--- config.mk ---
export PLATFORM = asap7
export DESIGN_NAME = otprom_prog_ctrl
export DESIGN_NICKNAME = d
export VERILOG_FILES = /design/src/rtl/otprom_prog_ctrl.sv
export SDC_FILE = /design/constraint.sdc
export NUM_CORES = 1
export LEC_CHECK = 0
export BUFFER_PORTS_ARGS = -buffer_cell BUFx2_ASAP7_75t_R
export CAP_MARGIN = 20
export CORE_MARGIN = 1.5
export CORE_UTILIZATION = 50
export CORNER = TC
export DETAILED_ROUTE_END_ITERATION = 10
export HOLD_SLACK_MARGIN = 5.0
export PLACE_DENSITY_LB_ADDON = 0.05
export SLEW_MARGIN = 10
export SYNTH_ARGS = -nofsm -noshare
export SYNTH_HDL_FRONTEND = slang
export SYNTH_SLANG_ARGS = --single-unit
--- constraint.sdc ---
# times in ps, capacitances in fF
create_clock -name clk -period 1760 [get_ports clk]
set_input_delay 176 -clock clk [delete_from_list [all_inputs] [get_ports clk]]
set_output_delay 176 -clock clk [all_outputs]
set_load 10 [all_outputs]
--- src/rtl/otprom_prog_ctrl.sv ---
// otprom_prog_ctrl
// Sequencer and arbiter for the single read/program port of the OTP PROM cell
// array. It takes one host request at a time. A read is a single array read.
// A program first checks that the target value only sets bits (0->1). It then
// burns the missing bits with a timed pulse, and can optionally verify and retry.
//
// Optional feature macro: OTPROM_VERIFY_EN
//   defined     : after each pulse the word is read back and compared. Up to
//                 MAX_RETRY further pulses are issued if the compare fails.
//   not defined : the program pulse is trusted. The response reports err=0 and
//                 echoes the requested word.
//
// Every output comes straight from a flop. The async reset therefore drops
// m_ram_ren/m_ram_wen in the same instant that reset rises.
module otprom_prog_ctrl #(
    parameter int ADDR_W     = 32,
    parameter int DATA_W     = 32,
    parameter int PGM_CYCLES = 16,
    parameter int MAX_RETRY  = 3
) (
    input  logic              clk,
    input  logic              reset,
    input  logic              req_valid,
    output logic              req_ready,
    input  logic              req_write,
    input  logic [ADDR_W-1:0] req_addr,
    input  logic [DATA_W-1:0] req_wdata,
    output logic              resp_valid,
    input  logic              resp_ready,
    output logic [DATA_W-1:0] resp_rdata,
    output logic              resp_err,
    output logic [1:0]        resp_retries,
    output logic [ADDR_W-1:0] m_ram_raddr,
    output logic              m_ram_ren,
    input  logic [DATA_W-1:0] m_ram_rdata,
    output logic [ADDR_W-1:0] m_ram_waddr,
    output logic [DATA_W-1:0] m_ram_wdata,
    output logic              m_ram_wen
);

    // Pulse counter holds PGM_CYCLES-1 down to 0
    localparam int CNT_W = (PGM_CYCLES > 1) ? $clog2(PGM_CYCLES) : 1;
    localparam logic [CNT_W-1:0]  CNT_LOAD  = CNT_W'(PGM_CYCLES - 1);
    localparam logic [CNT_W-1:0]  CNT_ZERO  = CNT_W'(0);
    localparam logic [CNT_W-1:0]  CNT_ONE   = CNT_W'(1);
    localparam logic [DATA_W-1:0] DATA_ZERO = {DATA_W{1'b0}};

    // Reject parameter values the sequencing cannot honour
    generate
        if ((PGM_CYCLES < 1) || (MAX_RETRY < 0) || (MAX_RETRY > 3)) begin : g_param_check
            $error("otprom_prog_ctrl: PGM_CYCLES must be >= 1 and MAX_RETRY within 0..3");
        end
    endgenerate

    typedef enum logic [2:0] {
        ST_IDLE    = 3'd0,
        ST_RD      = 3'd1,
        ST_RD_CHK  = 3'd2,
        ST_PGM     = 3'd3,
`ifdef OTPROM_VERIFY_EN
        ST_VFY_RD  = 3'd4,
        ST_VFY_CHK = 3'd5,
`endif
        ST_RESP    = 3'd6
    } state_t;

    state_t              state_r, state_s;
    logic [ADDR_W-1:0]   addr_r, addr_s;
    logic [DATA_W-1:0]   wdata_r, wdata_s;
    logic                write_r, write_s;
    logic [DATA_W-1:0]   mask_r, mask_s;
    logic [CNT_W-1:0]    cnt_r, cnt_s;
    logic [DATA_W-1:0]   resp_rdata_r, resp_rdata_s;
    logic                resp_err_r, resp_err_s;
    logic [1:0]          resp_retries_r, resp_retries_s;
    logic                req_ready_r, resp_valid_r, ren_r, wen_r;
`ifdef OTPROM_VERIFY_EN
    localparam logic [1:0] RETRY_LIM = 2'(MAX_RETRY);
    logic [1:0]          retry_r, retry_s;
`endif

    // Next-state, request latching and response formation
    always_comb begin
        state_s        = state_r;
        addr_s         = addr_r;
        wdata_s        = wdata_r;
        write_s        = write_r;
        mask_s         = mask_r;
        cnt_s          = cnt_r;
        resp_rdata_s   = resp_rdata_r;
        resp_err_s     = resp_err_r;
        resp_retries_s = resp_retries_r;
`ifdef OTPROM_VERIFY_EN
        retry_s        = retry_r;
`endif
        case (state_r)
            ST_IDLE: begin
                if (req_valid) begin
                    addr_s  = req_addr;
                    wdata_s = req_wdata;
                    write_s = req_write;
                    cnt_s   = CNT_ZERO;
`ifdef OTPROM_VERIFY_EN
                    retry_s = 2'd0;
`endif
                    state_s = ST_RD;
                end else begin
                    state_s = ST_IDLE;
                end
            end
            ST_RD: begin
                state_s = ST_RD_CHK;
            end
            ST_RD_CHK: begin
                if (!write_r) begin
                    resp_rdata_s   = m_ram_rdata;
                    resp_err_s     = 1'b0;
                    resp_retries_s = 2'd0;
                    state_s        = ST_RESP;
                end else if ((m_ram_rdata & ~wdata_r) != DATA_ZERO) begin
                    // would need a 1->0 transition: refuse without burning
                    resp_rdata_s   = m_ram_rdata;
                    resp_err_s     = 1'b1;
                    resp_retries_s = 2'd0;
                    state_s        = ST_RESP;
                end else if ((wdata_r & ~m_ram_rdata) == DATA_ZERO) begin
                    // word already holds the target value
                    resp_rdata_s   = m_ram_rdata;
                    resp_err_s     = 1'b0;
                    resp_retries_s = 2'd0;
                    state_s        = ST_RESP;
                end else begin
                    mask_s  = wdata_r & ~m_ram_rdata;
                    cnt_s   = CNT_LOAD;
                    state_s = ST_PGM;
                end
            end
            ST_PGM: begin
                if (cnt_r != CNT_ZERO) begin
                    cnt_s   = cnt_r - CNT_ONE;
                    state_s = ST_PGM;
                end else begin
`ifdef OTPROM_VERIFY_EN
                    state_s = ST_VFY_RD;
`else
                    resp_rdata_s   = wdata_r;
                    resp_err_s     = 1'b0;
                    resp_retries_s = 2'd0;
                    state_s        = ST_RESP;
`endif
                end
            end
`ifdef OTPROM_VERIFY_EN
            ST_VFY_RD: begin
                state_s = ST_VFY_CHK;
            end
            ST_VFY_CHK: begin
                if (m_ram_rdata == wdata_r) begin
                    resp_rdata_s   = m_ram_rdata;
                    resp_err_s     = 1'b0;
                    resp_retries_s = retry_r;
                    state_s        = ST_RESP;
                end else if (retry_r < RETRY_LIM) begin
                    retry_s = retry_r + 2'd1;
                    mask_s  = wdata_r & ~m_ram_rdata;
                    cnt_s   = CNT_LOAD;
                    state_s = ST_PGM;
                end else begin
                    resp_rdata_s   = m_ram_rdata;
                    resp_err_s     = 1'b1;
                    resp_retries_s = retry_r;
                    state_s        = ST_RESP;
                end
            end
`endif
            ST_RESP: begin
                if (resp_ready) begin
                    state_s = ST_IDLE;
                end else begin
                    state_s = ST_RESP;
                end
            end
            default: begin
                state_s = ST_IDLE;
            end
        endcase
    end

    // State, datapath and output flops; outputs are decoded from the next state
    always_ff @(posedge clk or posedge reset) begin
        if (reset) begin
            state_r        <= ST_IDLE;
            addr_r         <= {ADDR_W{1'b0}};
            wdata_r        <= DATA_ZERO;
            write_r        <= 1'b0;
            mask_r         <= DATA_ZERO;
            cnt_r          <= CNT_ZERO;
            resp_rdata_r   <= DATA_ZERO;
            resp_err_r     <= 1'b0;
            resp_retries_r <= 2'd0;
            req_ready_r    <= 1'b1;
            resp_valid_r   <= 1'b0;
            ren_r          <= 1'b0;
            wen_r          <= 1'b0;
        end else begin
            state_r        <= state_s;
            addr_r         <= addr_s;
            wdata_r        <= wdata_s;
            write_r        <= write_s;
            mask_r         <= mask_s;
            cnt_r          <= cnt_s;
            resp_rdata_r   <= resp_rdata_s;
            resp_err_r     <= resp_err_s;
            resp_retries_r <= resp_retries_s;
            req_ready_r    <= (state_s == ST_IDLE);
            resp_valid_r   <= (state_s == ST_RESP);
`ifdef OTPROM_VERIFY_EN
            ren_r          <= (state_s == ST_RD) || (state_s == ST_VFY_RD);
`else
            ren_r          <= (state_s == ST_RD);
`endif
            wen_r          <= (state_s == ST_PGM);
        end
    end

`ifdef OTPROM_VERIFY_EN
    // Retry count of the current program request
    always_ff @(posedge clk or posedge reset) begin
        if (reset) begin
            retry_r <= 2'd0;
        end else begin
            retry_r <= retry_s;
        end
    end
`endif

    assign req_ready    = req_ready_r;
    assign resp_valid   = resp_valid_r;
    assign resp_rdata   = resp_rdata_r;
    assign resp_err     = resp_err_r;
    assign resp_retries = resp_retries_r;
    assign m_ram_raddr  = addr_r;
    assign m_ram_ren    = ren_r;
    assign m_ram_waddr  = addr_r;
    assign m_ram_wdata  = mask_r;
    assign m_ram_wen    = wen_r;

endmodule

### Word-level counts from Yosys, hierarchy flattened

Index checks and enable logic that the tools add are counted.

* RAM bits: 0
* latch bits: 0
* output and inout port bits: 135
* register bits: 143
* input bits: 101
* word-level logic and storage cells: 73
* memories: 0
* ROM bits: 0

* magnitude comparators: 0
* multipliers: 0
* bitwise gates (word level): 6
* div/mod/pow operators: 0
* shift operators: 0
* equal/unequal tests: 14
* muxes and demuxes: 28
* add/subtract/negate cells: 1
* reductions and logical operators: 11

Operators with widths (count)
* 32-bit two-way mux: 4
* 32-bit bitwise AND: 2
* 32-bit NOT: 2
* 32-bit one-hot mux with 2 select lines: 1
* 32-bit zero test: 1
* 32-bit nonzero test: 1
* 4-bit two-way mux: 5
* 3-bit two-way mux: 5
* 3-bit one-hot mux with 5 select lines: 1
* 2-bit != test (second input constant): 6
* 4-bit one-hot mux with 3 select lines: 1
* 3-bit by 2-bit == test with 1-bit output (second input constant): 3
* 2-bit two-way mux: 4
* 3-bit by 1-bit == test with 1-bit output (second input constant): 2
* 3-bit == test (second input constant): 2
* 3-bit zero test: 2
* 6-bit AND reduction: 1
* 1-bit two-way mux: 5
* 4-bit != test (second input constant): 1
* 2-bit one-hot mux with 2 select lines: 1
* 4-bit AND reduction: 1
* 4-bit nonzero test: 1
* 4-bit by 1-bit subtractor with 4-bit output (second input constant): 1
* 3-bit AND reduction: 1
* other kinds (5): 6

### Logic depth before layout (Yosys ltp)

Gate-level depths: netlist of the first run.

* word-level depth: 8
* gate-level depth with buffers: 9
* depth with buffers taken out: 6

### Worst setup path after synthesis of the first run

No wires, ideal clock.

* path type: input to register
* start point: in m_ram_rdata[24]
* end point: reg resp_rdata_r[0], in the netlist resp_rdata[0]
* buffers on the path: 3
* arrival: 440.9 ps
* stages: 9
* data required time: 1731.8 ps
* library setup time: 28.2 ps
* setup slack: 1290.8 ps
* cells stage by stage: AO22x1 > OR4x1 > OR4x1 > OR4x1 > BUFx6f > AO32x1 > BUFx6f > BUFx12f > AOI22x1

* word-level cells in the longest chain between the ends: 5
* elaborated cells between the ends (all ways): 10
* those cells by class: 1 x eq/ne; 3 x mux; 3 x bitwise; 3 x reduce/logical

RTL lines
* from (decl): line 35 `input logic [DATA_W-1:0] m_ram_rdata,`
* 32-bit bitwise AND / 32-bit NOT (equally long branches): line 120, 126
* 32-bit nonzero test / 32-bit bitwise AND (equally long branches): line 120, 126
* 32-bit two-way mux / 32-bit zero test (equally long branches): line 120, 126
* 32-bit two-way mux / 4-bit != test (equally long branches)
* 32-bit one-hot mux with 2 select lines / 3-bit AND reduction (equally long branches)
* to (signal assigned): line 212 `resp_rdata_r <= resp_rdata_s;`
* to (decl): line 73 `logic [DATA_W-1:0] resp_rdata_r, resp_rdata_s;`

Parallel ways exist; a longest one is shown, timed or not.
A chain may end at the register's enable or synchronous reset.

### Worst setup path after layout of the first run

* start point: reg state_r[0]
* end point: reg cnt_r[2]

* word-level cells in the longest chain between the ends: 3
* elaborated cells between the ends (all ways): 11
* those cells by class: 7 x eq/ne; 1 x mux; 3 x reduce/logical

RTL lines
* from (decl): line 67 `state_t state_r, state_s;`
* from (signal assigned): line 206 `state_r <= state_s;`
* 3-bit by 2-bit == test with 1-bit output / 3-bit zero test (equally long branches): line 96 `case (state_r)`
* 2-bit != test (no line) / 3-bit nonzero test (equally long branches)
* 6-bit AND reduction (no line)
* to (signal assigned): line 211 `cnt_r <= cnt_s;`
* to (decl): line 72 `logic [CNT_W-1:0] cnt_r, cnt_s;`

Parallel ways exist; a longest one is shown, timed or not.

==> results of run 1 <==
stage by stage:
step / worst slack [ps] / area (um2) / utilization (%)
3_5_place_dp: 1170 / 131 / 60.8
4_1_cts: 1243 / 136 / 63.0
3_3_place_gp: 1170 / 131 / 60.8
6_report: 1239 / 136 / 63.0
2_1_floorplan: 1051 / 117 / -
5_1_grt: 1214 / 136 / 63.0
registers in the layout, indices dropped and copies added, names as in the netlist:
register / cells
m_ram_raddr: 32
write_r: 1
cnt_r: 4
wdata_r: 32
req_ready: 1
state_r: 2
resp_err: 1
resp_valid: 1
resp_rdata: 32
m_ram_wen: 1
m_ram_ren: 1
m_ram_wdata: 32
kinds of logic (layout without fill, tap and decap cells):
group	after synthesis	after routing
flops	140	140
buf+inv	182	378
compound gates	215	215
other cells	2	142
simple gates	237	237
xor+xnor	1	1
final cells by class:
type,instances,area (um2),share of cell area [%]
inverters,109,4.81,3.54
flip-flops and latches,140,53.1,39.0
well taps,108,3.15,2.32
repair buffers,237,17.3,12.8
multi-input cells,453,46.5,34.2
clock buffers,20,3.59,2.64
clock inverters,12,1.31,0.965
tie cells,142,6.21,4.57
per-layer routing:
| metal | wire (um) | track usage, % | part of all wire [%] | up-vias |
|---|---|---|---|---|
| M5 | 135 | 3.56 | 4.8 | 0 |
| M7 | 0 | 0 | 0 | - |
| M4 | 363 | 5.56 | 13 | 122 |
| M6 | 0 | 0 | 0 | 0 |
| M3 | 1250 | 19.0 | 45 | 625 |
| M1 | - | - | - | 3014 |
| M2 | 1050 | 23.8 | 38 | 4485 |
power by group:
group          switching (mW)  internal, mW  leakage, nW
sequential             0.0382         0.153         25.9
combinational           0.246         0.129         57.9
clock                  0.0405        0.0448         6.55
synthesized netlist by cell type (3+ instances only):
library cell | count | area [um2]
AOI22x1 | 32 | 4.67
OAI21x1 | 6 | 0.700
INVx1 | 109 | 4.77
AND3x1 | 3 | 0.262
AO22x1 | 14 | 1.84
OA22x2 | 22 | 3.21
OR3x1 | 8 | 0.700
NAND2x1 | 92 | 8.05
BUFx2 | 68 | 4.96
OR4x1 | 7 | 0.714
AND2x2 | 39 | 3.41
AO32x1 | 3 | 0.350
OR2x2 | 47 | 4.11
BUFx12f | 3 | 0.787
AND5x1 | 8 | 0.933
NOR2x1 | 28 | 2.45
OA21x2 | 126 | 12.9
AOI21x1 | 6 | 0.700
DFFASRHQNx1 | 140 | 53.1
final timing paths:
path                                      start               to  slack [ps]  depth (start not counted)
worst max-delay path                 state_r[0]         cnt_r[2]        1239                          6
worst min-delay path            m_ram_wdata[27]  m_ram_wdata[27]          57                          1
worst max register to register       state_r[0]         cnt_r[2]        1239                          6
worst min register to register  m_ram_wdata[27]  m_ram_wdata[27]          57                          1
max in group asynchronous                 reset   resp_rdata[11]        1456                          3
min in group asynchronous                 reset   m_ram_raddr[3]         120                          2
cells in the final DEF, fill, tap and decap left out, types with 16 or more instances in the layout:
cell type    count
BUFx2          236
INVx1          108
DFFASRHQNx1    140
NAND2x1         92
OA22x2          22
OR2x2           47
OA21x2         126
NOR2x1          28
AND2x2          39
BUFx10          16
TIEHIx1        140
AOI22x1         32
critical path, cell delays in order, from the launching register on:
cell and delay, ps:
DFFASRHQNx1 81, INVx1 38, OR4x1 93, BUFx3 125
OAI21x1 66, OA211x2 60, OR3x1 29
==> impl_metrics.json, run 1 <==
{
  "outcome": "finished clean",
  "synthArstFlopShare_pct": 100,
  "finalCritPeriodShare_pct": 29.6,
  "timing.hold.worst.class": "reg -> reg",
  "cts_tree": "built",
  "max_freq_mhz": 1920,
  "ys.flop_type": "DFFASRHQNx1",
  "synthAdderAreaFrac_pct": 0,
  "nFillCells": 1245,
  "leakage_nw": 90.4,
  "grt_use_total_pct": 10.4,
  "setup_tns_ps": 0,
  "row_count": 54,
  "fin_cells": 1221,
  "timing.critical_path.fanout_max": 72,
  "pwr_density_cell_nw_per_um2": 4790,
  "grt_max_degree": 78,
  "cts_resized": 0,
  "finalClockSkew_ps": 5.80,
  "area_growth_pct": 23.1,
  "drc_errors": 0,
  "num_vias": 8246,
  "period_needed_ps": 521,
  "slew_headroom_pct": 21.0,
  "clock-sinks": 140,
  "cts_buffers": 17,
  "port-buffer-count": 233,
  "cap_violations": 0,
  "core_um2": 216,
  "fin_nets": 1201,
  "syn-cell-area_um2": 110,
  "grt_pass1_vias": 7406,
  "place_congestion": 0.585,
  "peakVddDrop_mv": 1.26,
  "synth_seq_cells": 140,
  "hold_violations": 0,
  "endpoint_kind": "flop",
  "postSynthAreaPerCell_um2": 0.142,
  "routed_wl_mm": 2.80,
  "worst-setup-path-type": "reg -> reg",
  "die_y_um": 17.9,
  "synthXorXnorAreaFrac_pct": 0.145,
  "synth_cell_type_count": 31,
  "final_layout_size_suffix_gt1_share_pct": 45.6,
  "h-tree-depth": 4,
  "synth_compound_area_share_pct": 22.7,
  "die_x_um": 17.9,
  "ys_warn_count": 1,
  "worstSkewPairLatency_ps": 84,
  "yosys.area_share.simple_pct": 19.3,
  "synthCells": 777,
  "cts-root-buf": "BUFx4",
  "ant_nets": 0,
  "dp.cells": 1189,
  "io_pins": 236,
  "crit_required_ps": 1835,
  "fin_total_pwr_mw": 0.652,
  "setup_violations": 0,
  "synth_comb_area_leader": "compound AO/OA/AOI/OAI gates",
  "start_util_pct": 51.2,
  "drt_iter0_markers": 166,
  "startpoint_type": "flop",
  "cts-hold-fix-buffers": 0,
  "yosysSeqAreaShare_pct": 48.1,
  "cts.clk_slew.worst_paths_ps": 16,
  "vias_per_cell": 6.75,
  "place_hpwl_mm": 2.14,
  "wl_per_cell_um": 2.30,
  "first_pass_iters": 3,
  "dieArea_um2": 319,
  "rsz0062_at_grt": "no",
  "clockBufferDepth": 2,
  "grt_pass1_wl_mm": 4.18,
  "tightestPinTransition_ps": 253,
  "report.final.slew_viol_count": 0,
  "arrival_ps": 596,
  "postCtsSetupBuffers": 0,
  "grt_overflow": 0,
  "fin_hold_ws_ps": 56.7,
  "num_antenna_cells": 0
}
Power figures use the tool's default switching activity.
==> run 2, diff against run 1 <==
--- a/config.mk
+++ b/config.mk
@@ -5,10 +5,11 @@
 export SDC_FILE = /design/constraint.sdc
 export NUM_CORES = 1
 export LEC_CHECK = 0
+export ABC_AREA = 1
 export BUFFER_PORTS_ARGS = -buffer_cell BUFx2_ASAP7_75t_R
 export CAP_MARGIN = 20
 export CORE_MARGIN = 1.5
-export CORE_UTILIZATION = 50
+export CORE_UTILIZATION = 49
 export CORNER = TC
 export DETAILED_ROUTE_END_ITERATION = 10
 export HOLD_SLACK_MARGIN = 5.0
==> constraint.sdc (replaced) <==
# times in ps, capacitances in fF
create_clock -name clk -period 470 [get_ports clk]
set_input_delay 47 -clock clk [delete_from_list [all_inputs] [get_ports clk]]
set_output_delay 47 -clock clk [all_outputs]
set_load 10 [all_outputs]
==> impl_metrics.json, run 2 <==
{
  "outcome": "complete, but fails checks",
  "violations": "max-slew violations",
  "ys_warn_count": 1,
  "drc_errors": 0,
  "crit_required_ps": 532,
  "yosysTopAreaCellShare_pct": 46.8,
  "report.final.slew_viol_count": 44,
  "multi_input_area_um2": 48.1,
  "peakVddDrop_mv": 6.13,
  "setup_violations": 0,
  "num_vias": 8692,
  "worst_slack_ps": 91.7,
  "syn-cell-area_um2": 113,
  "fin_nets": 1446,
  "die_y_um": 18.2,
  "use_m2_pct": 21.1,
  "synth_cell_type_count": 25,
  "port-buffer-count": 233,
  "drt_iter0_markers": 141,
  "final_common_cell": "BUFx2",
  "post-place-ws_ps": 95.3,
  "place_hpwl_mm": 1.92,
  "pwr_density_cell_nw_per_um2": 15000,
  "ys_top_cells_by_area": "DFFASRHQNx1 (47%), NOR2x1 (11%), NAND2x1 (11%)",
  "dieArea_um2": 332,
  "yosys.area.top_type": "DFFASRHQNx1",
  "wl_per_cell_um": 1.81,
  "first_pass_iters": 4,
  "cts_resized": 0,
  "die_x_um": 18.2,
  "clockBufferDepth": 2,
  "final_cell_mix": "BUFx2 (394), NOR2x1 (146), INVx1 (144), NAND2x1 (144)",
  "ant_nets": 0,
  "synthCells": 856,
  "cts.clk_slew.worst_paths_ps": 16,
  "grt-busiest-layer": "M2",
  "finish.utilization_pct": 67.3,
  "area_growth_pct": 33.8,
  "cap_violations": 0,
  "h-tree-depth": 4,
  "yosysSeqAreaShare_pct": 46.8,
  "num_antenna_cells": 0,
  "synthArstFlopShare_pct": 100,
  "timing.critical_path.fanout_max": 32,
  "finalCritPeriodShare_pct": 80.5,
  "nFillCells": 1292,
  "leakage_nw": 105,
  "grt_use_total_pct": 9.84,
  "grt_pass1_vias": 8365,
  "use_m4_pct": 4.52,
  "grt_overflow": 0,
  "vias_per_cell": 5.93,
  "r2r_slack_ps": 92,
  "timing.hold.worst.class": "in -> reg",
  "endpoint_kind": "flop",
  "min_from": "m_ram_rdata[19]",
  "cts-root-buf": "BUFx4",
  "use_m3_pct": 19.5,
  "regArea_um2": 53.1,
  "synth_common_cells": "INVx1 (146), NOR2x1 (146), NAND2x1 (144), DFFASRHQNx1 (140), AO21x1 (88)",
  "tightestPinTransition_ps": 375,
  "setup_tns_ps": 0,
  "core_um2": 225,
  "ff2ff_path_depth": 10,
  "slew_headroom_pct": -17.1,
  "io_pins": 236,
  "final_layout_size_suffix_gt1_share_pct": 33.9,
  "max_freq_mhz": 2640,
  "startpoint_type": "flop",
  "min_to": "m_ram_wdata[19]",
  "hold_violations": 0,
  "cts_tree": "built",
  "grt_pass1_wl_mm": 4.15,
  "routed_wl_mm": 2.66,
  "regToRegEndpoint": "resp_rdata[15]",
  "timing.rr.start": "wdata_r[28]",
  "holdPathStages": 4,
  "cts_buffers": 17,
  "period_needed_ps": 378,
  "grt_max_degree": 132,
  "row_count": 55,
  "clock-sinks": 140,
  "worst-setup-path-type": "reg -> reg",
  "ys.flop_type": "DFFASRHQNx1",
  "worstSkewPairLatency_ps": 84,
  "place_congestion": 0.569,
  "start_util_pct": 50.3,
  "synth_seq_cells": 140,
  "postSynthAreaPerCell_um2": 0.132,
  "arrival_ps": 441,
  "rsz0062_at_grt": "no",
  "finalClockSkew_ps": 5.94
}
-- run 2: changes by cell type after synthesis, sizes merged, moves of 8 or more --
| cell | before | now |
|---|---|---|
| AND2 | 39 | 2 |
| AND5 | 8 | 0 |
| AO21 | 2 | 88 |
| AO22 | 14 | 0 |
| AOI22 | 32 | 4 |
| INV | 109 | 146 |
| NAND2 | 93 | 145 |
| NAND3 | 1 | 32 |
| NOR2 | 28 | 146 |
| OA21 | 126 | 17 |
| OA22 | 22 | 0 |
| OAI21 | 6 | 46 |
| OR2 | 47 | 0 |
-- run 2: repair_timing --
| item | in CTS | in global routing |
|---|---|---|
| hold endpoints to repair | 96 | 0 |
| hold buffers | 160 | 0 |
| setup buffers | 0 | 0 |
-- run 2: routing by layer --
layer / routed length (um) / part of all wire, %
M7: 0 / 0
M6: 0 / 0
M5: 138 / 5.2
M4: 312 / 12
M3: 1270 / 48
M2: 943 / 35
-- run 2: power breakdown --
part	internal [mW]	switching, mW
clock	0.173	0.152
sequential	0.529	0.111
combinational	0.399	0.914
total	1.10	1.18
-- run 2: worst max-delay path by stage --
stage,from,end,slack [ps],cells after the start
final,wdata_r[28],resp_rdata[15],92,10
after global routing,wdata_r[28],resp_rdata[13],76,10
after CTS,wdata_r[28],resp_rdata[27],96,10
after detailed placement,wdata_r[28],resp_rdata[17],95,10
after global placement,wdata_r[28],resp_rdata[18],100,10
after floorplan,reset,req_ready,156,1
-- run 2: area by class of cell --
class / instances / area share, %
repair buffers: 403 / 19.7
inverters: 146 / 4.25
flip-flops and latches: 140 / 35.0
clock inverters: 12 / 0.731
clock buffers: 19 / 2.40
well taps: 110 / 2.12
multi-input cells: 495 / 31.7
tie cells: 142 / 4.10
-- run 2: through the flow --
step / hold slack [ps] / total power [mW] / cell area, um2 / instances
6_report: 7.75 / 2.28 / 152 / 1467
5_1_grt: 5.53 / 2.35 / 152 / 1467
4_1_cts: 5.22 / 2.28 / 152 / 1467
3_5_place_dp: 56.9 / 1.94 / 135 / 1276
3_3_place_gp: 56.2 / 1.93 / 135 / 1276
2_1_floorplan: 54.8 / 1.76 / 119 / 996
-- run 2: critical path: stages (launching register included) --
cell and delay [ps]:
DFFASRHQNx1 78, NOR2x1 29, NOR2x1 21, NAND2x1 17, NOR2x1 14, NAND2x1 16, OAI21x1 19, OAI21x1 25
BUFx3 84, NAND3x1 22, NAND2x1 19
-- run 2: cell families after synthesis --
logic type | share of synthesized area (%)
flip-flops | 46.8
other | 0.0772
AND/OR/NAND/NOR | 27.7
AO/OA/AOI/OAI | 14.4
buffers and inverters | 10.6
XOR/XNOR | 0.424
==> run 3, diff against run 2 <==
--- a/config.mk
+++ b/config.mk
@@ -9,7 +9,7 @@
 export BUFFER_PORTS_ARGS = -buffer_cell BUFx2_ASAP7_75t_R
 export CAP_MARGIN = 20
 export CORE_MARGIN = 1.5
-export CORE_UTILIZATION = 49
+export CORE_UTILIZATION = 50
 export CORNER = TC
 export DETAILED_ROUTE_END_ITERATION = 10
 export HOLD_SLACK_MARGIN = 5.0
==> constraint.sdc (replaced) <==
# times in ps, capacitances in fF
create_clock -name clk -period 375 [get_ports clk]
set_input_delay 37.5 -clock clk [delete_from_list [all_inputs] [get_ports clk]]
set_output_delay 37.5 -clock clk [all_outputs]
set_load 10 [all_outputs]
==> impl_metrics.json, run 3 (synthesis gave the netlist of run 2 again) <==
{
  "timing.hold.worst.class": "in -> async",
  "place_hpwl_mm": 1.93,
  "slew_headroom_pct": 40.2,
  "routed_wl_mm": 2.65,
  "final_common_cell": "BUFx2",
  "drt_iter0_markers": 207,
  "ant_nets": 0,
  "worst_slack_ps": 32.3,
  "postCtsSetupBuffers": 0,
  "cts-root-buf": "BUFx4",
  "nFillCells": 1253,
  "place_congestion": 0.553,
  "h-tree-depth": 4,
  "wl_per_cell_um": 1.74,
  "rsz0062_at_grt": "no",
  "pwr_density_cell_nw_per_um2": 18600,
  "outcome": "finished clean",
  "grt_overflow": 0,
  "worst-setup-path-type": "reg -> reg",
  "endpoint_kind": "flop",
  "die_y_um": 18.1,
  "clockBufferDepth": 2,
  "hold_violations": 0,
  "post-place-ws_ps": 35.2,
  "grt_use_total_pct": 9.67,
  "start_util_pct": 50.9,
  "cap_violations": 0,
  "m2_length_um": 928,
  "period_needed_ps": 343,
  "io_pins": 236,
  "drc_errors": 0,
  "crit_required_ps": 437,
  "peakVddDrop_mv": 6.77,
  "dieArea_um2": 326,
  "report.final.slew_viol_count": 0,
  "finalCritPeriodShare_pct": 91.4,
  "row_count": 55,
  "port-buffer-count": 233,
  "final_cell_mix": "BUFx2 (443), NOR2x1 (146), INVx1 (144), NAND2x1 (144)",
  "num_antenna_cells": 0,
  "timing.rr.start": "wdata_r[28]",
  "fin_nets": 1498,
  "num_vias": 8994,
  "critPathLaunch": "wdata_r[28]",
  "max_freq_mhz": 2920,
  "timing.critical_path.fanout_max": 32,
  "tightestPinTransition_ps": 191,
  "arrival_ps": 405,
  "startpoint_type": "flop",
  "cts_resized": 0,
  "final_layout_size_suffix_gt1_share_pct": 36.4,
  "cts_tree": "built",
  "setup_violations": 0,
  "finalClockSkew_ps": 5.95,
  "wl_m3_mm": 1.27,
  "path_cells": "NOR2x1, NOR2x1, NAND2x1, NOR2x1, NAND2x1, OAI21x1, OAI21x1, BUFx6f, NAND3x1, NAND2x1",
  "first_pass_iters": 6,
  "worstSkewPairLatency_ps": 84,
  "grt_pass1_wl_mm": 4.07,
  "cp_slowest_cell": "DFFASRHQNx1",
  "area_growth_pct": 37.7,
  "die_x_um": 18.1,
  "cp_slowest_stage_delay_ps": 77,
  "leakage_nw": 110,
  "vias_per_cell": 5.92,
  "wl_m4_um": 326,
  "core_um2": 223,
  "cts.clk_slew.worst_paths_ps": 16,
  "clock-sinks": 140,
  "grt_max_degree": 84,
  "cts_buffers": 17,
  "grt_pass1_vias": 8348,
  "setup_tns_ps": 0
}
run 3: cell type report:
cell class                      instances  area, um2  share of cell area, %
Sequential cell                       140       53.1                   34.0
Multi-Input combinational cell        495       48.1                   30.8
Timing Repair Buffer                  455       33.8                   21.6
Inverter                              146       6.44                   4.13
Tie cell                              142       6.21                   3.98
Clock buffer                           21       3.99                   2.56
Tap cell                              110       3.21                   2.06
Clock inverter                         11       1.22                  0.785
run 3: where the power goes:
group          switching (mW)  internal [mW]
Sequential              0.138          0.664
Clock                   0.189          0.233
Combinational            1.16          0.525
Total                    1.48           1.42
run 3: worst max-delay path: cells and delay by family, from the launching register on:
kind	cells	cell delay, ps
AOI/OAI and AO/OA	2	47
buffers and inverters	1	52
DFF	1	77
and+or+nand+nor	7	133
run 3: path summary, 6_finish.rpt:
check / end / slack, ps / depth (start not counted)
worst max-delay path: resp_rdata[20] / 32 / 10
worst min-delay path: m_ram_raddr[2] / 6 / 4
worst max register to register: resp_rdata[20] / 32 / 10
worst min register to register: m_ram_wdata[11] / 56 / 1
max in group asynchronous: wdata_r[14] / 232 / 5
min in group clk: m_ram_raddr[13] / 8 / 4
run 3: metrics by stage:
stage          util, %  cell area (um2)  hold slack, ps  power (mW)  cells
5_1_grt           70.0              156            5.13        3.00   1520
6_report          70.0              156            6.48        2.91   1520
2_1_floorplan        -              119            45.4        2.21    996
3_5_place_dp      60.8              136            56.7        2.43   1279
4_1_cts           69.1              154            5.03        2.91   1493
3_3_place_gp      60.8              136            56.1        2.42   1279
run 3: metal layers:
metal	GRT usage (%)	part of all wire, %	vias up
M7	0	0	-
M6	0	0	0
M5	3.08	4.5	0
M4	4.31	12	138
M3	19.2	48	560
M2	21.0	35	4789
M1	-	-	3507
run 3: what timing repair did:
item	in CTS	in global routing
endpoints found under the hold margin	172	27
hold buffers	182	27
endpoints found under the setup margin	0	0
